--- src/rtl/comparator_seq_nbit_pkg.sv ---
// Shared constants for the sequential chunked magnitude comparator: FSM state codes,
// one-hot result encodings {g,l,eq}, and the index-counter width helper.
package cmp_pkg;

  localparam logic [1:0] ST_IDLE    = 2'd0;
  localparam logic [1:0] ST_COMPARE = 2'd1;
  localparam logic [1:0] ST_DONE    = 2'd2;

  localparam logic [2:0] RES_G  = 3'b100;
  localparam logic [2:0] RES_L  = 3'b010;
  localparam logic [2:0] RES_EQ = 3'b001;

  // A single-chunk configuration still needs a 1-bit counter to stay legal.
  function automatic int idx_width(input int nchunk);
    return (nchunk > 1) ? $clog2(nchunk) : 1;
  endfunction

endpackage

--- src/rtl/comparator_seq_nbit_chunk.sv ---
// Combinational unsigned compare of one CHUNK-bit slice; used once by the
// sequential comparator to examine the current most-significant chunk.
module comparator_chunk #(
  parameter int W = 4
) (
  input  logic [W-1:0] a,
  input  logic [W-1:0] b,
  output logic         gt,
  output logic         lt,
  output logic         eq
);

  assign gt = (a > b);
  assign lt = (a < b);
  assign eq = (a == b);

endmodule

--- src/rtl/comparator_seq_nbit.sv ---
// Multi-cycle WIDTH-bit magnitude comparator, CHUNK bits per clock MSB-first with early exit.
// Optional build macro SIGNED_CMP_EN selects two's-complement operands.
module comparator_seq_nbit
  import cmp_pkg::*;
#(
  parameter int WIDTH = 16,
  parameter int CHUNK = 4
) (
  input  logic             clk_in,
  input  logic             rst_in,
  input  logic             start_in,
  input  logic [WIDTH-1:0] a_in,
  input  logic [WIDTH-1:0] b_in,
  output logic             busy_out,
  output logic             done_out,
  output logic             g_out,
  output logic             l_out,
  output logic             eq_out
);

  localparam int NCHUNK = WIDTH / CHUNK;
  localparam int IDX_W  = idx_width(NCHUNK);

  logic [1:0]       state;
  logic [WIDTH-1:0] a_reg;
  logic [WIDTH-1:0] b_reg;
  logic [WIDTH-1:0] a_cmp;
  logic [WIDTH-1:0] b_cmp;
  logic [IDX_W-1:0] idx;
  logic [2:0]       result;
  logic             accept;
  logic             chunk_gt;
  logic             chunk_lt;
  logic             chunk_eq;

`ifdef SIGNED_CMP_EN
  // Flipping the sign bit maps two's complement order onto unsigned order.
  localparam logic [WIDTH-1:0] SIGN_MASK = WIDTH'(1) << (WIDTH - 1);
  assign a_cmp = a_in ^ SIGN_MASK;
  assign b_cmp = b_in ^ SIGN_MASK;
`else
  assign a_cmp = a_in;
  assign b_cmp = b_in;
`endif

  assign accept = start_in && ((state == ST_IDLE) || (state == ST_DONE));

  // Operand registers shift left each step, so the live chunk is always the top one.
  comparator_chunk #(.W(CHUNK)) u_chunk (
    .a  (a_reg[WIDTH-1 -: CHUNK]),
    .b  (b_reg[WIDTH-1 -: CHUNK]),
    .gt (chunk_gt),
    .lt (chunk_lt),
    .eq (chunk_eq)
  );

  always_ff @(posedge clk_in) begin
    if (rst_in) begin
      state  <= ST_IDLE;
      a_reg  <= '0;
      b_reg  <= '0;
      idx    <= '0;
      result <= '0;
    end else if (accept) begin
      state  <= ST_COMPARE;
      a_reg  <= a_cmp;
      b_reg  <= b_cmp;
      idx    <= IDX_W'(NCHUNK - 1);
      result <= '0;
    end else begin
      case (state)
        ST_COMPARE: begin
          if (chunk_gt) begin
            result <= RES_G;
            state  <= ST_DONE;
          end else if (chunk_lt) begin
            result <= RES_L;
            state  <= ST_DONE;
          end else if (chunk_eq && (idx == '0)) begin
            result <= RES_EQ;
            state  <= ST_DONE;
          end else begin
            idx   <= idx - IDX_W'(1);
            a_reg <= a_reg << CHUNK;
            b_reg <= b_reg << CHUNK;
          end
        end
        ST_IDLE: state <= ST_IDLE;
        default: state <= ST_IDLE;
      endcase
    end
  end

  assign busy_out = (state == ST_COMPARE);
  assign done_out = (state == ST_DONE);
  assign {g_out, l_out, eq_out} = result;

endmodule
--- config.mk ---
export PLATFORM = asap7
export DESIGN_NAME = comparator_seq_nbit
export DESIGN_NICKNAME = d
export VERILOG_FILES = /design/src/rtl/comparator_seq_nbit_pkg.sv /design/src/rtl/comparator_seq_nbit_chunk.sv /design/src/rtl/comparator_seq_nbit.sv
export SDC_FILE = /design/constraint.sdc
export NUM_CORES = 1
export LEC_CHECK = 0
export BUFFER_PORTS_ARGS = -buffer_cell BUFx4_ASAP7_75t_R
export CORE_MARGIN = 2
export CORE_UTILIZATION = 50
export CORNER = BC
export CTS_CLUSTER_DIAMETER = 8
export DETAILED_ROUTE_END_ITERATION = 6
export PLACE_DENSITY = 0.82
export SLEW_MARGIN = 10
export SYNTH_ARGS = -nofsm -noshare
export SYNTH_HDL_FRONTEND = slang
export SYNTH_HIERARCHICAL = 1
export SYNTH_MINIMUM_KEEP_SIZE = 0
export SYNTH_SLANG_ARGS = --single-unit
--- constraint.sdc ---
# times in ps, capacitances in fF
create_clock -name clk_in -period 320 [get_ports clk_in]
set_clock_uncertainty 5 [all_clocks]
set_input_delay 32 -clock clk_in [delete_from_list [all_inputs] [get_ports clk_in]]
set_output_delay 32 -clock clk_in [all_outputs]
set_load 2 [all_outputs]
--- asap7_excerpts/config.mk ---
# From asap7/config.mk (excerpt)
# A value set with ?= is a default, which the design's own settings replace.
export DONT_USE_CELLS          = *x1p*_ASAP7* *xp*_ASAP7*
export DONT_USE_CELLS          += SDF* ICG*
export PLACE_DENSITY ?= 0.60
export MIN_ROUTING_LAYER       ?= M2
export MIN_CLK_ROUTING_LAYER   ?= M4
export MAX_ROUTING_LAYER       ?= M7
--- asap7_excerpts/tech.lef ---
# From asap7/lef/asap7_tech_1x_201209.lef (excerpt)
LAYER M2
  TYPE ROUTING ;
  DIRECTION HORIZONTAL ;
  WIDTH 0.018 ;
  PITCH 0.045 0.036 ;
END M2
LAYER M3
  TYPE ROUTING ;
  DIRECTION VERTICAL ;
  PITCH 0.036 ;
  WIDTH 0.018 ;
END M3
LAYER M4
  TYPE ROUTING ;
  DIRECTION HORIZONTAL ;
  PITCH 0.048 ;
  WIDTH 0.024 ;
END M4
LAYER M5
  TYPE ROUTING ;
  DIRECTION VERTICAL ;
  PITCH 0.048 ;
  WIDTH 0.024 ;
END M5
LAYER M6
  TYPE ROUTING ;
  DIRECTION HORIZONTAL ;
  PITCH 0.064 ;
  WIDTH 0.032 ;
END M6
LAYER M7
  TYPE ROUTING ;
  DIRECTION VERTICAL ;
  PITCH 0.064 ;
  WIDTH 0.032 ;
  TYPE ROUTING ;
  DIRECTION VERTICAL ;
END M7
# From asap7/lef/asap7sc7p5t_28_R_1x_220121a.lef (excerpt)
SITE asap7sc7p5t
  CLASS CORE ;
  SIZE 0.054 BY 0.270 ;
END asap7sc7p5t
--- asap7_excerpts/setRC.tcl ---
# From asap7/setRC.tcl (excerpt)
# Resistance in kohm and capacitance in fF, per um of wire. Final timing uses extracted values instead.
set_layer_rc -layer M2 -resistance 4.62311E-02 -capacitance 1.84542E-01
set_layer_rc -layer M3 -resistance 3.63251E-02 -capacitance 1.53955E-01
set_layer_rc -layer M4 -resistance 2.03083E-02 -capacitance 1.89434E-01
set_layer_rc -layer M5 -resistance 1.93005E-02 -capacitance 1.71593E-01
set_layer_rc -layer M6 -resistance 1.18619E-02 -capacitance 1.76146E-01
set_layer_rc -layer M7 -resistance 1.25311E-02 -capacitance 1.47030E-01
set_wire_rc -signal -resistance 3.23151E-02 -capacitance 1.73323E-01
set_wire_rc -clock -resistance 5.13971E-02 -capacitance 1.44549E-01
--- asap7_excerpts/cells.lib ---
/* An excerpt, not the whole library; the values are those that the flow read. Cells: for some kinds
   of gate, the type with the most instances after synthesis of run 1. It also covers part of the
   worst setup path after synthesis of run 1. Delay tables are given for some arcs of that path.
   Further tables are examples, with their first few index points only. All files have the units and
   conditions of the first. Everything else is left out. */
/* asap7/lib/NLDM/asap7sc7p5t_INVBUF_RVT_FF_nldm_220122.lib.gz */
library (asap7sc7p5t_INVBUF_RVT_FF_nldm_211120) {
  delay_model : table_lookup;
  capacitive_load_unit (1,ff);
  leakage_power_unit : "1pW";
  time_unit : "1ps";
  voltage_unit : "1V";
  nom_temperature : 0;
  nom_voltage : 0.77;
  operating_conditions (PVT_0P77V_0C) {
    process : 1;
    temperature : 0;
    voltage : 0.77;
  }
  lu_table_template (delay_template_7x7_x1) {
    variable_1 : input_net_transition;
    variable_2 : total_output_net_capacitance;
  }
  cell (BUFx12f_ASAP7_75t_R) {
    area : 0.26244;
    pin (Y) {
      direction : output;
      function : "A";
      timing () {
        related_pin : "A";
        timing_sense : positive_unate;
        timing_type : combinational;
        cell_fall (delay_template_7x7_x1) {
          index_1 ("5, 10, 20, 40, 80, 160, 320");
          index_2 ("5.76, 11.52, 23.04, 46.08, 92.16, 184.32, 368.64");
          values ( \
            "12.252, 13.9989, 16.9135, 22.1278, 31.9075, 51.2091, 89.6831", \
            "13.8548, 15.603, 18.5397, 23.7199, 33.5404, 52.8436, 91.3182", \
            "16.8647, 18.6264, 21.5805, 26.7748, 36.5894, 55.8234, 94.3049", \
            "21.2243, 23.0763, 26.1282, 31.413, 41.3017, 60.529, 99.0054", \
            "27.3667, 29.3252, 32.5475, 37.9913, 47.9343, 67.343, 105.668", \
            "35.987, 38.1467, 41.6004, 47.2449, 57.2506, 76.5994, 115.15", \
            "48.4865, 50.9096, 54.6943, 60.816, 71.0482, 90.4158, 128.824" \
          );
        }
      }
    }
    pin (A) {
      direction : input;
      capacitance : 2.60175;
      rise_capacitance : 2.60175;
      fall_capacitance : 2.59691;
    }
  }
  cell (INVx1_ASAP7_75t_R) {
    area : 0.04374;
    leakage_power () {
      value : 32.6162;
    }
    pin (Y) {
      direction : output;
      function : "!A";
    }
    pin (A) {
      direction : input;
      capacitance : 0.683716;
      rise_capacitance : 0.683678;
      fall_capacitance : 0.683716;
    }
  }
}
/* asap7/lib/NLDM/asap7sc7p5t_SIMPLE_RVT_FF_nldm_211120.lib.gz */
library (asap7sc7p5t_SIMPLE_RVT_FF_nldm_250407) {
  lu_table_template (delay_template_7x7) {
    variable_1 : input_net_transition;
    variable_2 : total_output_net_capacitance;
  }
  cell (NAND2x1_ASAP7_75t_R) {
    area : 0.08748;
    cell_leakage_power : 73.0228;
    leakage_power () {
      value : 73.0228;
    }
    pin (Y) {
      direction : output;
      function : "(!A) + (!B)";
      timing () {
        related_pin : "B";
        timing_sense : negative_unate;
        timing_type : combinational;
        cell_rise (delay_template_7x7) {
          index_1 ("5, 10, 20, 40, 80, 160, 320");
          index_2 ("0.72, 1.44, 2.88, 5.76, 11.52, 23.04, 46.08");
          values ( \
            "6.22961, 8.31209, 12.2772, 19.9626, 35.14, 65.3641, 125.764", \
            "7.80387, 9.91639, 13.8902, 21.6295, 36.8554, 67.1283, 127.512", \
            "10.0462, 12.84, 17.2648, 25.0184, 40.2995, 70.6058, 131.058", \
            "13.3297, 16.99, 22.7989, 31.8865, 47.2529, 77.6117, 138.115", \
            "18.2496, 23.0692, 30.6842, 42.7136, 61.0688, 91.7357, 152.261", \
            "25.8527, 32.0535, 42.1948, 58.0262, 82.2779, 119.461, 180.477", \
            "38.1517, 46.3585, 59.5284, 80.5217, 112.785, 161.697, 236.168" \
          );
        }
      }
    }
    pin (A) {
      direction : input;
      capacitance : 1.07898;
      rise_capacitance : 1.07898;
      fall_capacitance : 1.04531;
    }
    pin (B) {
      direction : input;
      capacitance : 1.08055;
      rise_capacitance : 1.07894;
      fall_capacitance : 1.08055;
    }
  }
  cell (NOR2x1_ASAP7_75t_R) {
    area : 0.08748;
    cell_leakage_power : 45.8729;
    leakage_power () {
      value : 45.8729;
    }
    pin (Y) {
      direction : output;
      function : "(!A * !B)";
    }
    pin (A) {
      direction : input;
      capacitance : 1.08944;
      rise_capacitance : 1.05275;
      fall_capacitance : 1.08944;
    }
    pin (B) {
      direction : input;
      capacitance : 1.10419;
      rise_capacitance : 1.10419;
      fall_capacitance : 1.10223;
    }
  }
}
/* asap7/lib/NLDM/asap7sc7p5t_SEQ_RVT_FF_nldm_220123.lib */
library (asap7sc7p5t_SEQ_RVT_FF_nldm_220123) {
  power_lut_template (passive_power_template_7x1) {
    variable_1 : input_transition_time;
  }
  cell (DFFHQNx1_ASAP7_75t_R) {
    area : 0.2916;
    leakage_power () {
      value : 150.698;
    }
    pin (QN) {
      direction : output;
      function : "IQN";
    }
    pin (CLK) {
      direction : input;
      capacitance : 0.52201;
      rise_capacitance : 0.517449;
      fall_capacitance : 0.52201;
      internal_power () {
        when : "(!D * !QN)";
        fall_power (passive_power_template_7x1) {
          index_1 ("5, 10, 20");
          values ( \
            "0.729938, 0.724046, 0.718802" \
          );
        }
      }
    }
    pin (D) {
      direction : input;
      capacitance : 0.62135;
      rise_capacitance : 0.62135;
      fall_capacitance : 0.619256;
    }
    ff (IQN,IQNN) {
      clocked_on : "CLK";
      next_state : "!D";
    }
  }
}
[Cells and area after synthesis of run 1, for the excerpt's cell types]
Cells by type
  DFFHQNx1: number 39, total area 11.372 um^2
  NAND2x1: number 31, total area 2.712 um^2
  NOR2x1: number 21, total area 1.837 um^2
  INVx1: number 18, total area 0.787 um^2
  BUFx12f: number 1, total area 0.262 um^2
  types not in the excerpt (26): number 98, total area 10.964 um^2
  all cells: number 208, total area 27.935 um^2

[Worst setup path after synthesis of run 1, arc by arc]
OpenSTA, ideal clock, no wires.
Launch
  path type: register to register
  clock arrival at the launching flip-flop: 0.0 ps
Arcs
  DFFHQNx1: arc CLK to QN, edges rise to fall, input slew 0.0 ps, fanout 2, load 1.73 fF, arc delay 35.4 ps
  INVx1: arc A to Y, edges fall to rise, input slew 18.8 ps, fanout 2, load 3.00 fF, arc delay 16.0 ps
  INVx2: arc A to Y, edges rise to fall, input slew 21.7 ps, fanout 1, load 0.58 fF, arc delay 5.4 ps
  AND2x2: arc B to Y, edges fall to fall, input slew 6.2 ps, fanout 1, load 1.08 fF, arc delay 13.8 ps
  MAJx2: arc C to Y, edges fall to fall, input slew 6.5 ps, fanout 2, load 1.87 fF, arc delay 20.7 ps
  AO21x2: arc B to Y, edges fall to fall, input slew 9.9 ps, fanout 5, load 3.62 fF, arc delay 22.8 ps
  OR2x2: arc A to Y, edges fall to fall, input slew 13.4 ps, fanout 3, load 1.80 fF, arc delay 19.2 ps
  OR4x1: arc C to Y, edges fall to fall, input slew 9.0 ps, fanout 1, load 1.33 fF, arc delay 28.2 ps
  BUFx6f: arc A to Y, edges fall to fall, input slew 13.2 ps, fanout 6, load 8.26 fF, arc delay 17.2 ps
  BUFx12f: arc A to Y, edges fall to fall, input slew 10.5 ps, fanout 10, load 10.81 fF, arc delay 15.5 ps
  NAND2x1: arc B to Y, edges fall to rise, input slew 9.0 ps, fanout 1, load 0.52 fF, arc delay 6.9 ps
  AO32x2: arc A3 to Y, edges rise to rise, input slew 11.9 ps, fanout 1, load 0.62 fF, arc delay 20.4 ps
At the end point
  arrival time: 221.5 ps
  required time: 299.7 ps
  slack: 78.2 ps

==> reports/metrics.csv, run 1 <==
stage,metric,value,unit
floorplanning,core,53.9,µm²
worst_hold_path,hp-class,in -> reg,
logic_synthesis,avgSynthCellArea,0.134,µm²
timing,rsz0062_at_grt,false,
setup_path,r2r-end,a_reg[13],
setup_path,crit_arrival,297,ps
routing,wire_per_inst,1.79,µm
setup_path,worstPathMaxFanout,18,
clocking,clk_latency,38,ps
setup_path,crit_family,simple AND/OR/NAND/NOR gates,
timing,worst_slack,48.6,ps
clocking,cts_max_level,2,
floorplanning,die_y,11.5,µm
placed_design,dpl.hpwl,401,µm
routing,drc_errors,0,
clocking,cts_hold_buf,0,
status,status,finished clean,
power_and_ir_drop,peakVddDrop,0.00297,V
timing,max_freq,3.69,GHz
logic_synthesis,syn-cell-area,27.9,µm²
logic_synthesis,synth_top_area_share,40.7,%
clocking,tritoncts,built,
setup_path,cp_cell_sequence,"INVx1, INVx2, AND2x2, MAJx2, AO21x2, OR2x2, OR4x1, BUFx3, NAND2x1, AO32x2",
logic_synthesis,synthTopCellsByArea,"DFFHQNx1, NAND2x1, NOR2x1, AO32x1, AO32x2",
setup_path,max_stage_delay,43,ps
floorplanning,ios,40,
timing,setup_viol,0,
layout,final_nets,277,
floorplanning,die_x,11.5,µm
logic_synthesis,yosys_warnings,33,
clocking,clk_pin_slew_worst_paths,25,ps
timing,slew_violations,0,
power_and_ir_drop,p_seq_share,47.7,%
worst_hold_path,worstHoldStart,a_in[11],
logic_synthesis,syn_nets,243,
clocking,cts_resized,0,
clocking,postCtsSetupBuffers,0,
layout,diodes,0,
global_routing,grt_pass1_vias,1786,
routing,drtIter0Drc,74,
floorplanning,num_rows,27,
clocking,cts-buffers-inserted,5,
power_and_ir_drop,power_switching,149,µW
routing,drt_wl_total,532,µm
global_routing,track_usage,4.89,%
setup_path,r2r_start,b_reg[14],
timing,maxSlewHeadroom,70.0,%
power_and_ir_drop,p_sw_share,31.1,%
power_and_ir_drop,p_clk_share,20.8,%
clocking,cts-root-buf,BUFx2,
setup_path,cp-endpoint,a_reg[13],
power_and_ir_drop,powerDensity,14600,nW/µm²
global_routing,grt_max_degree,25,
setup_path,worstPathBufferInverterCount,3,
setup_path,r2r_cells,10,
placed_design,gpl.final_weighted_congestion,0.544,
routing,firstDrtPassIters,4,
placed_design,portBuffers,39,
routing,via_count,2034,
power_and_ir_drop,p_comb_share,31.5,%
timing,hold_violations,0,
timing,period_share,84.8,%
global_routing,grt_overflow_total,0,
logic_synthesis,ys_ff_latch,39,
placed_design,dp_slack,50.0,ps
setup_path,path_class,reg -> reg,
setup_path,critPathLaunch,b_reg[14],
setup_path,cp_slowest_cell,DFFHQNx1,
timing,tightest_slew,96.1,ps
global_routing,grt_first_pass_wirelength,856,µm
setup_path,worstSetupEndpointType,flip-flop,
logic_synthesis,syn-instance-count,208,
layout,drive_gt1_share,37.0,%
setup_path,worst-path-stages,10,
setup_path,crit_required,346,ps
flow_run,cap_violations,0,
logic_synthesis,ys_seq_area_share,40.7,%
power_and_ir_drop,power_leakage,20.5,nW
setup_path,rrSetupSlack,49,ps
timing,tns,0,ps
routing,ant_nets,0,
power_and_ir_drop,internal_power,329,µW
routing,via_per_inst,6.85,
floorplanning,dieArea,132,µm²
logic_synthesis,synth_top_area_cell,DFFHQNx1,
setup_path,cp-start-kind,flip-flop,
clocking,cts_buffer_depth,2,
layout,syn_to_final_growth,17.5,%
logic_synthesis,synth_cell_type_count,31,
clocking,clock_sinks,39,
floorplanning,initial_core_util,51.8,%
timing,period_minus_slack,271,ps
cell families (layout without fill, tap and decap cells):
kind of cell / count (synthesis) / in the layout / synth area share [%]
fa+ha+maj: 3 / 3 / 1.41
simple gates: 85 / 85 / 27.9
xor+xnor: 4 / 4 / 2.40
compound gates: 44 / 44 / 19.3
flops: 39 / 39 / 40.7
buf+inv: 33 / 68 / 8.30
stage by stage:
| step | instance area (µm²) | cells | hold WS [ps] | total power, mW | util [%] |
|---|---|---|---|---|---|
| 3_3_place_gp | 32.2 | 289 | 42.9 | 0.383 | 59.6 |
| 4_1_cts | 32.8 | 297 | 3.39 | 0.478 | 60.9 |
| 6_report | 32.8 | 297 | 4.13 | 0.478 | 60.9 |
| 5_1_grt | 32.8 | 297 | 1.32 | 0.492 | 60.9 |
| 3_5_place_dp | 32.2 | 289 | 43.4 | 0.385 | 59.6 |
| 2_1_floorplan | 27.9 | 208 | 29.6 | 0.366 | - |
cell type report:
class / count / area (µm²)
timing repair buffer: 40 / 4.07
sequential: 39 / 11.4
inverter: 20 / 0.904
tap: 54 / 1.57
clock buffer: 8 / 0.671
fill: 288 / 21.1
multi-input combinational: 136 / 14.2
power groups by stage:
| stage | Clock [mW] | Combinational [mW] | Sequential (mW) |
|---|---|---|---|
| 6_report | 0.0993 | 0.150 | 0.228 |
| 5_1_grt | 0.106 | 0.157 | 0.229 |
| 4_1_cts | 0.100 | 0.150 | 0.228 |
| 3_5_place_dp | 0 | 0.149 | 0.235 |
| 3_3_place_gp | 0 | 0.148 | 0.235 |
| 2_1_floorplan | 0 | 0.133 | 0.232 |
Yosys cell counts:
master and count:
AND2x2 7, AND2x4 2, AND3x1 11, AND4x2 2, AND5x1 1, AO21x1 4, AO21x2 1, AO221x1 3
AO221x2 5, AO32x1 15, AO32x2 8, AOI21x1 1, BUFx12f 1, BUFx2 7, BUFx4f 3, BUFx6f 2
DFFHQNx1 39, INVx1 18, INVx2 2, MAJx2 3, NAND2x1 31, NAND2x2 1, NAND3x1 1, NOR2x1 21
OA211x2 4, OA21x2 3, OR2x2 2, OR3x1 4, OR4x1 2, XNOR2x1 2, XNOR2x2 2
layer usage:
metal	track usage, %	vias up	share of wire, %	wire length (µm)
M7	0	-	0	0
M5	1.90	0	5.3	28
M6	0	0	0	0
M1	-	794	-	-
M3	9.00	147	46	244
M2	10.6	1065	39	206
M4	2.42	28	10	54
worst reg2reg max path: stages, from the launching register on:
cell and delay, ps:
DFFHQNx1 43, INVx1 17, INVx2 6, AND2x2 14, MAJx2 21, AO21x2 24, OR2x2 20, OR4x1 41
BUFx3 36, NAND2x1 15, AO32x2 21
worst min-delay path by stage:
stage,depth (start not counted),to
floorplan,1,a_reg[10]
global placement,2,a_reg[2]
detailed placement,2,a_reg[2]
CTS,2,a_reg[11]
global route,2,a_reg[11]
finish,2,a_reg[11]
placed cells by master (no fill, tap or decap), types with 2 or more instances in the layout:
cell | synthesis | final
OR4x1 | 2 | 2
OA211x2 | 4 | 4
AO221x2 | 5 | 5
INVx1 | 18 | 18
AND2x2 | 7 | 7
AO221x1 | 3 | 3
AND2x4 | 2 | 2
DFFHQNx1 | 39 | 39
AO32x1 | 15 | 15
AO32x2 | 8 | 8
AND4x2 | 2 | 2
OR3x1 | 4 | 4
NOR2x1 | 21 | 21
OA21x2 | 3 | 3
BUFx2 | 7 | 6
NAND2x1 | 31 | 31
XNOR2x1 | 2 | 2
BUFx4f | 3 | 2
XNOR2x2 | 2 | 2
BUFx4 | 0 | 39
INVx2 | 2 | 2
OR2x2 | 2 | 2
AND3x1 | 11 | 11
MAJx2 | 3 | 3
AO21x1 | 4 | 4
(Power assumes the default switching activity.)
==> inputs of run 2 (changes only) <==
Clock period 320 ps to 250 ps, I/O delays scaled along.
==> run 2 against run 1 <==
- sequential power rose by 28%
- via count rose by 4.3%
- design area rose by 9.6%
- register-to-register slack got worse by 45 ps
- global-route usage rose by 0.38 points
- largest cell class unchanged
- highest routed layer unchanged
==> reports/metrics.csv, run 2 (synthesized netlist as in run 1, its figures left out) <==
stage,metric,value,unit
timing,period_minus_slack,246,ps
layout,postLayoutCellArea,36.0,µm²
worst_hold_path,min_delay_path_depth,2,
floorplanning,num_rows,27,
placed_design,gpl.final_weighted_congestion,0.543,
setup_path,r2r_cells,10,
routing,ant_nets,0,
routing,wl_m4,52,µm
floorplanning,ios,40,
power_and_ir_drop,powerDensity,18600,nW/µm²
global_routing,grt_max_degree,24,
routing,drc_errors,0,
setup_path,cp_slowest_cell,DFFHQNx1,
clocking,tritoncts,built,
timing,setup_viol,0,
setup_path,timing.critical_path.mode_cell,INVx2,
setup_path,worstPathMaxFanout,9,
timing,max_freq,4.06,GHz
global_routing,track_usage,5.27,%
floorplanning,die_x,11.5,µm
routing,wl_m2,214,µm
setup_path,r2r_start,b_reg[14],
setup_path,r2r-end,b_reg[8],
routing,drt_wl_total,563,µm
timing,maxSlewHeadroom,75.5,%
setup_path,crit_arrival,273,ps
placed_design,postPlaceCellArea,32.8,µm²
routing,via_per_inst,6.39,
worst_hold_path,hp-class,in -> reg,
floorplanning,initial_core_util,51.8,%
placed_design,dpl.hpwl,414,µm
floorplanning,core,53.9,µm²
clocking,cts-root-buf,BUFx2,
power_and_ir_drop,power_leakage,23.2,nW
clocking,clk_latency,40,ps
global_routing,grt_first_pass_wirelength,923,µm
routing,drtIter0Drc,71,
setup_path,worstSetupEndpointType,flip-flop,
setup_path,worstPathBufferInverterCount,3,
flow_run,cap_violations,0,
setup_path,cp-start-kind,flip-flop,
floorplanning,dieArea,132,µm²
timing,hold_violations,0,
setup_path,path_class,reg -> reg,
setup_path,crit_family,simple AND/OR/NAND/NOR gates,
placed_design,place_inst,294,
setup_path,cp_cell_sequence,"INVx2, INVx2, AND2x2, MAJx2, AO21x2, OR2x2, OR4x2, BUFx6f, NAND2x1, AO32x2",
layout,syn_to_final_growth,28.9,%
routing,via_count,2121,
clocking,cts_buffer_depth,2,
timing,period_share,98.5,%
layout,instances_no_fill,332,
status,status,finished clean,
placed_design,portBuffers,39,
setup_path,rrSetupSlack,4,ps
layout,drive_gt1_share,45.7,%
floorplanning,die_y,11.5,µm
routing,wl_m3,265,µm
routing,wire_per_inst,1.70,µm
global_routing,grt_overflow_total,0,
global_routing,grt_pass1_vias,2038,
layout,diodes,0,
layout,final_nets,313,
clocking,clock_sinks,39,
layout,fin_util,66.7,%
worst_hold_path,worstHoldStart,a_in[5],
setup_path,crit_required,276,ps
layout,num-fill-cells,271,
timing,slew_violations,0,
routing,firstDrtPassIters,4,
setup_path,max_stage_delay,46,ps
timing,tns,0,ps
worst_hold_path,holdPathEnd,a_reg[5],
layout,mostFrequentLayoutCells,"DFFHQNx1, BUFx4, BUFx2",
clocking,cts_max_level,2,
clocking,cts-buffers-inserted,5,
timing,tightest_slew,78.4,ps
power_and_ir_drop,peakVddDrop,0.00442,V
timing,rsz0062_at_grt,true,
clocking,clk_pin_slew_worst_paths,27,ps
==> run 2: layout make-up <==
type                       instances  area (µm²)  share of cell area, %
tap                               54        1.57                   4.37
multi-input combinational        136        14.3                   39.6
clock inverter                     1      0.0729                  0.203
sequential                        39        11.4                   31.6
timing repair buffer              76        7.00                   19.4
inverter                          20       0.919                   2.55
clock buffer                       6       0.802                   2.23
==> run 2: worst max-delay path by stage <==
stage	cells after the start	startpoint	slack (ps)	end
final	10	b_reg[14]	4	b_reg[8]
after detailed placement	10	b_reg[14]	0.4	b_reg[8]
after CTS	10	b_reg[14]	0.7	b_reg[8]
after floorplan	11	b_reg[14]	8	b_reg[11]
after global placement	10	b_reg[14]	3	a_reg[9]
after global routing	10	b_reg[14]	-2	b_reg[9]
==> run 2: what timing repair did <==
item	CTS	global route
setup buffers	0	1
resized for setup	0	4
endpoints found under the hold margin	26	3
setup endpoints to repair	0	15
hold buffers	26	3
==> run 2: per-stage QoR <==
step                      total power, mW  setup slack, ps  hold slack [ps]
final                               0.671             3.70             2.60
after CTS                           0.667            0.712            0.169
after global routing                0.688            -1.55            0.154
after detailed placement            0.502            0.367             40.4
after floorplan                     0.468             8.22             22.6
after global placement              0.501             3.21             40.2
==> run 2: power breakdown <==
| part | total, mW | internal (mW) | leakage (nW) | switching [mW] |
|---|---|---|---|---|
| sequential | 0.292 | 0.271 | 6.33 | 0.0207 |
| combinational | 0.216 | 0.116 | 16.1 | 0.0998 |
| clock | 0.163 | 0.0824 | 0.723 | 0.0807 |
| total | 0.671 | 0.470 | 23.2 | 0.201 |
==> run 2: layer usage <==
layer	vias up	GRT usage (%)	part of all wire (%)
M1	866	-	-
M2	1094	11.4	38
M3	133	9.86	47
M4	28	1.82	9.2
M5	0	2.61	5.5
M6	0	0	0
M7	-	0	0
==> inputs of run 3 (changes only) <==
Settings changed: CELL_PAD_IN_SITES_DETAIL_PLACEMENT from default to 1, CELL_PAD_IN_SITES_GLOBAL_PLACEMENT from default to 2, CORE_UTILIZATION 50 to 36, PLACE_DENSITY 0.82 to 0.88.
==> run 3 against run 2 <==
- die area grew 25%
- sequential power about the same
- largest cell class unchanged
- hold slack got worse by 1.4 ps
- critical path type unchanged
- design area decreased by 0.89%
==> reports/metrics.csv, run 3 (synthesized netlist as in run 1, its figures left out) <==
stage,metric,value,unit
status,status,finished clean,
timing,holdWs,1.21,ps
clocking,cts_buffer_depth,2,
clocking,clk_pin_slew_worst_paths,29,ps
placed_design,gpl.final_weighted_congestion,0.551,
routing,wl_m2,236,µm
floorplanning,initial_core_util,37.0,%
global_routing,grt_max_degree,24,
setup_path,cp-start-kind,flip-flop,
routing,ant_nets,0,
layout,mostFrequentLayoutCells,"DFFHQNx1, BUFx4, BUFx2",
placed_design,portBuffers,39,
floorplanning,die_x,12.8,µm
clocking,cts-buffers-inserted,5,
timing,period_share,96.3,%
routing,wire_per_inst,1.85,µm
routing,wl_m4,66,µm
global_routing,grt_pass1_vias,2026,
floorplanning,dieArea,164,µm²
power_and_ir_drop,power_switching,203,µW
power_and_ir_drop,powerDensity,17600,nW/µm²
power_and_ir_drop,power_leakage,22.5,nW
timing,hold_violations,0,
global_routing,grt_overflow_total,0,
timing,tns,0,ps
layout,final_nets,310,
layout,syn_to_final_growth,27.7,%
floorplanning,die_y,12.8,µm
setup_path,timing.critical_path.mode_cell,INVx2,
worst_hold_path,hp-class,in -> reg,
setup_path,crit_arrival,276,ps
layout,num-fill-cells,515,
power_and_ir_drop,p_comb_share,34.4,%
routing,drc_errors,0,
routing,via_per_inst,6.31,
setup_path,crit_required,285,ps
clocking,tritoncts,built,
floorplanning,ios,40,
routing,drtIter0Drc,94,
layout,multi_input_area,14.2,µm²
global_routing,grt_first_pass_wirelength,987,µm
routing,via_count,2145,
placed_design,dpl.hpwl,449,µm
power_and_ir_drop,finalPower,627,µW
placed_design,place_inst,304,
setup_path,worstPathMaxFanout,12,
placed_design,postPlaceCellArea,33.0,µm²
timing,setup_viol,0,
setup_path,worstSetupEndpointType,flip-flop,
power_and_ir_drop,p_seq_share,46.5,%
clocking,cts-root-buf,BUFx2,
layout,postLayoutCellArea,35.7,µm²
timing,slew_violations,0,
timing,rsz0062_at_grt,false,
timing,maxSlewHeadroom,75.1,%
flow_run,cap_violations,0,
layout,diodes,0,
power_and_ir_drop,p_sw_share,32.4,%
routing,wl_m3,294,µm
floorplanning,num_rows,32,
clocking,cts_max_level,2,
clocking,clk_latency,40,ps
layout,ff_latch_area,11.4,µm²
power_and_ir_drop,p_clk_share,19.1,%
power_and_ir_drop,peakVddDrop,0.00313,V
layout,instances_no_fill,340,
global_routing,track_usage,4.60,%
routing,drt_wl_total,629,µm
clocking,clock_sinks,39,
setup_path,path_class,reg -> reg,
timing,max_freq,4.15,GHz
layout,drive_gt1_share,44.9,%
routing,firstDrtPassIters,4,
setup_path,cp_slowest_cell,DFFHQNx1,
timing,tightest_slew,79.5,ps
setup_path,max_stage_delay,46,ps
timing,period_minus_slack,241,ps
power_and_ir_drop,internal_power,424,µW
floorplanning,core,75.6,µm²
setup_path,cp_cell_sequence,"INVx2, INVx2, AND2x2, MAJx2, AO21x2, OR2x2, OR4x1, BUFx6f, AND2x4, AO32x1",
run 3: repair_timing:
action / CTS / global route
setup buffers: 0 / 2
gates resized for setup: 0 / 1
hold buffers: 24 / 2
endpoints found under the setup margin: 0 / 9
endpoints found under the hold margin: 24 / 2
run 3: power by group through the flow:
| stage | clock, mW | combinational, mW | sequential, mW |
|---|---|---|---|
| floorplan | 0 | 0.171 | 0.297 |
| global placement | 0 | 0.203 | 0.301 |
| detailed placement | 0 | 0.204 | 0.301 |
| CTS | 0.120 | 0.213 | 0.292 |
| global route | 0.127 | 0.225 | 0.294 |
| finish | 0.120 | 0.216 | 0.292 |
run 3: layout make-up:
type	instances	share of cell area [%]
clock inverters	2	0.409
repair buffers	73	18.8
inverters	20	2.57
well taps	64	5.23
clock buffers	6	1.23
flip-flops and latches	39	31.9
multi-input cells	136	39.9
run 3: final timing paths:
path	startpoint	end	slack (ps)	cells after the start
worst max-delay path	b_reg[14]	a_reg[2]	9	10
worst min-delay path	a_in[7]	a_reg[7]	1	2
worst max register to register	b_reg[14]	a_reg[2]	9	10
worst min register to register	a_reg[2]	a_reg[2]	45	2
run 3: per-layer routing:
layer / track usage [%] / up-vias / share of wire [%]
M4: 2.42 / 29 / 10
M7: 0 / - / 0
M5: 1.63 / 0 / 4.9
M1: - / 861 / -
M6: 0 / 0 / 0
M2: 9.68 / 1136 / 38
M3: 8.74 / 119 / 47
run 3: stage by stage:
step	util, %	setup slack (ps)
global placement	43.7	3.26
global route	47.2	2.45
detailed placement	43.7	1.92
CTS	46.8	4.95
floorplan	-	8.22
finish	47.2	9.29
run 3: critical path, delay by kind of cell, from the launching register on:
family          cells  cell delay (ps)
compound gates      2               45
fa+ha+maj           1               21
buf+inv             3               38
flops               1               46
simple gates        4               84
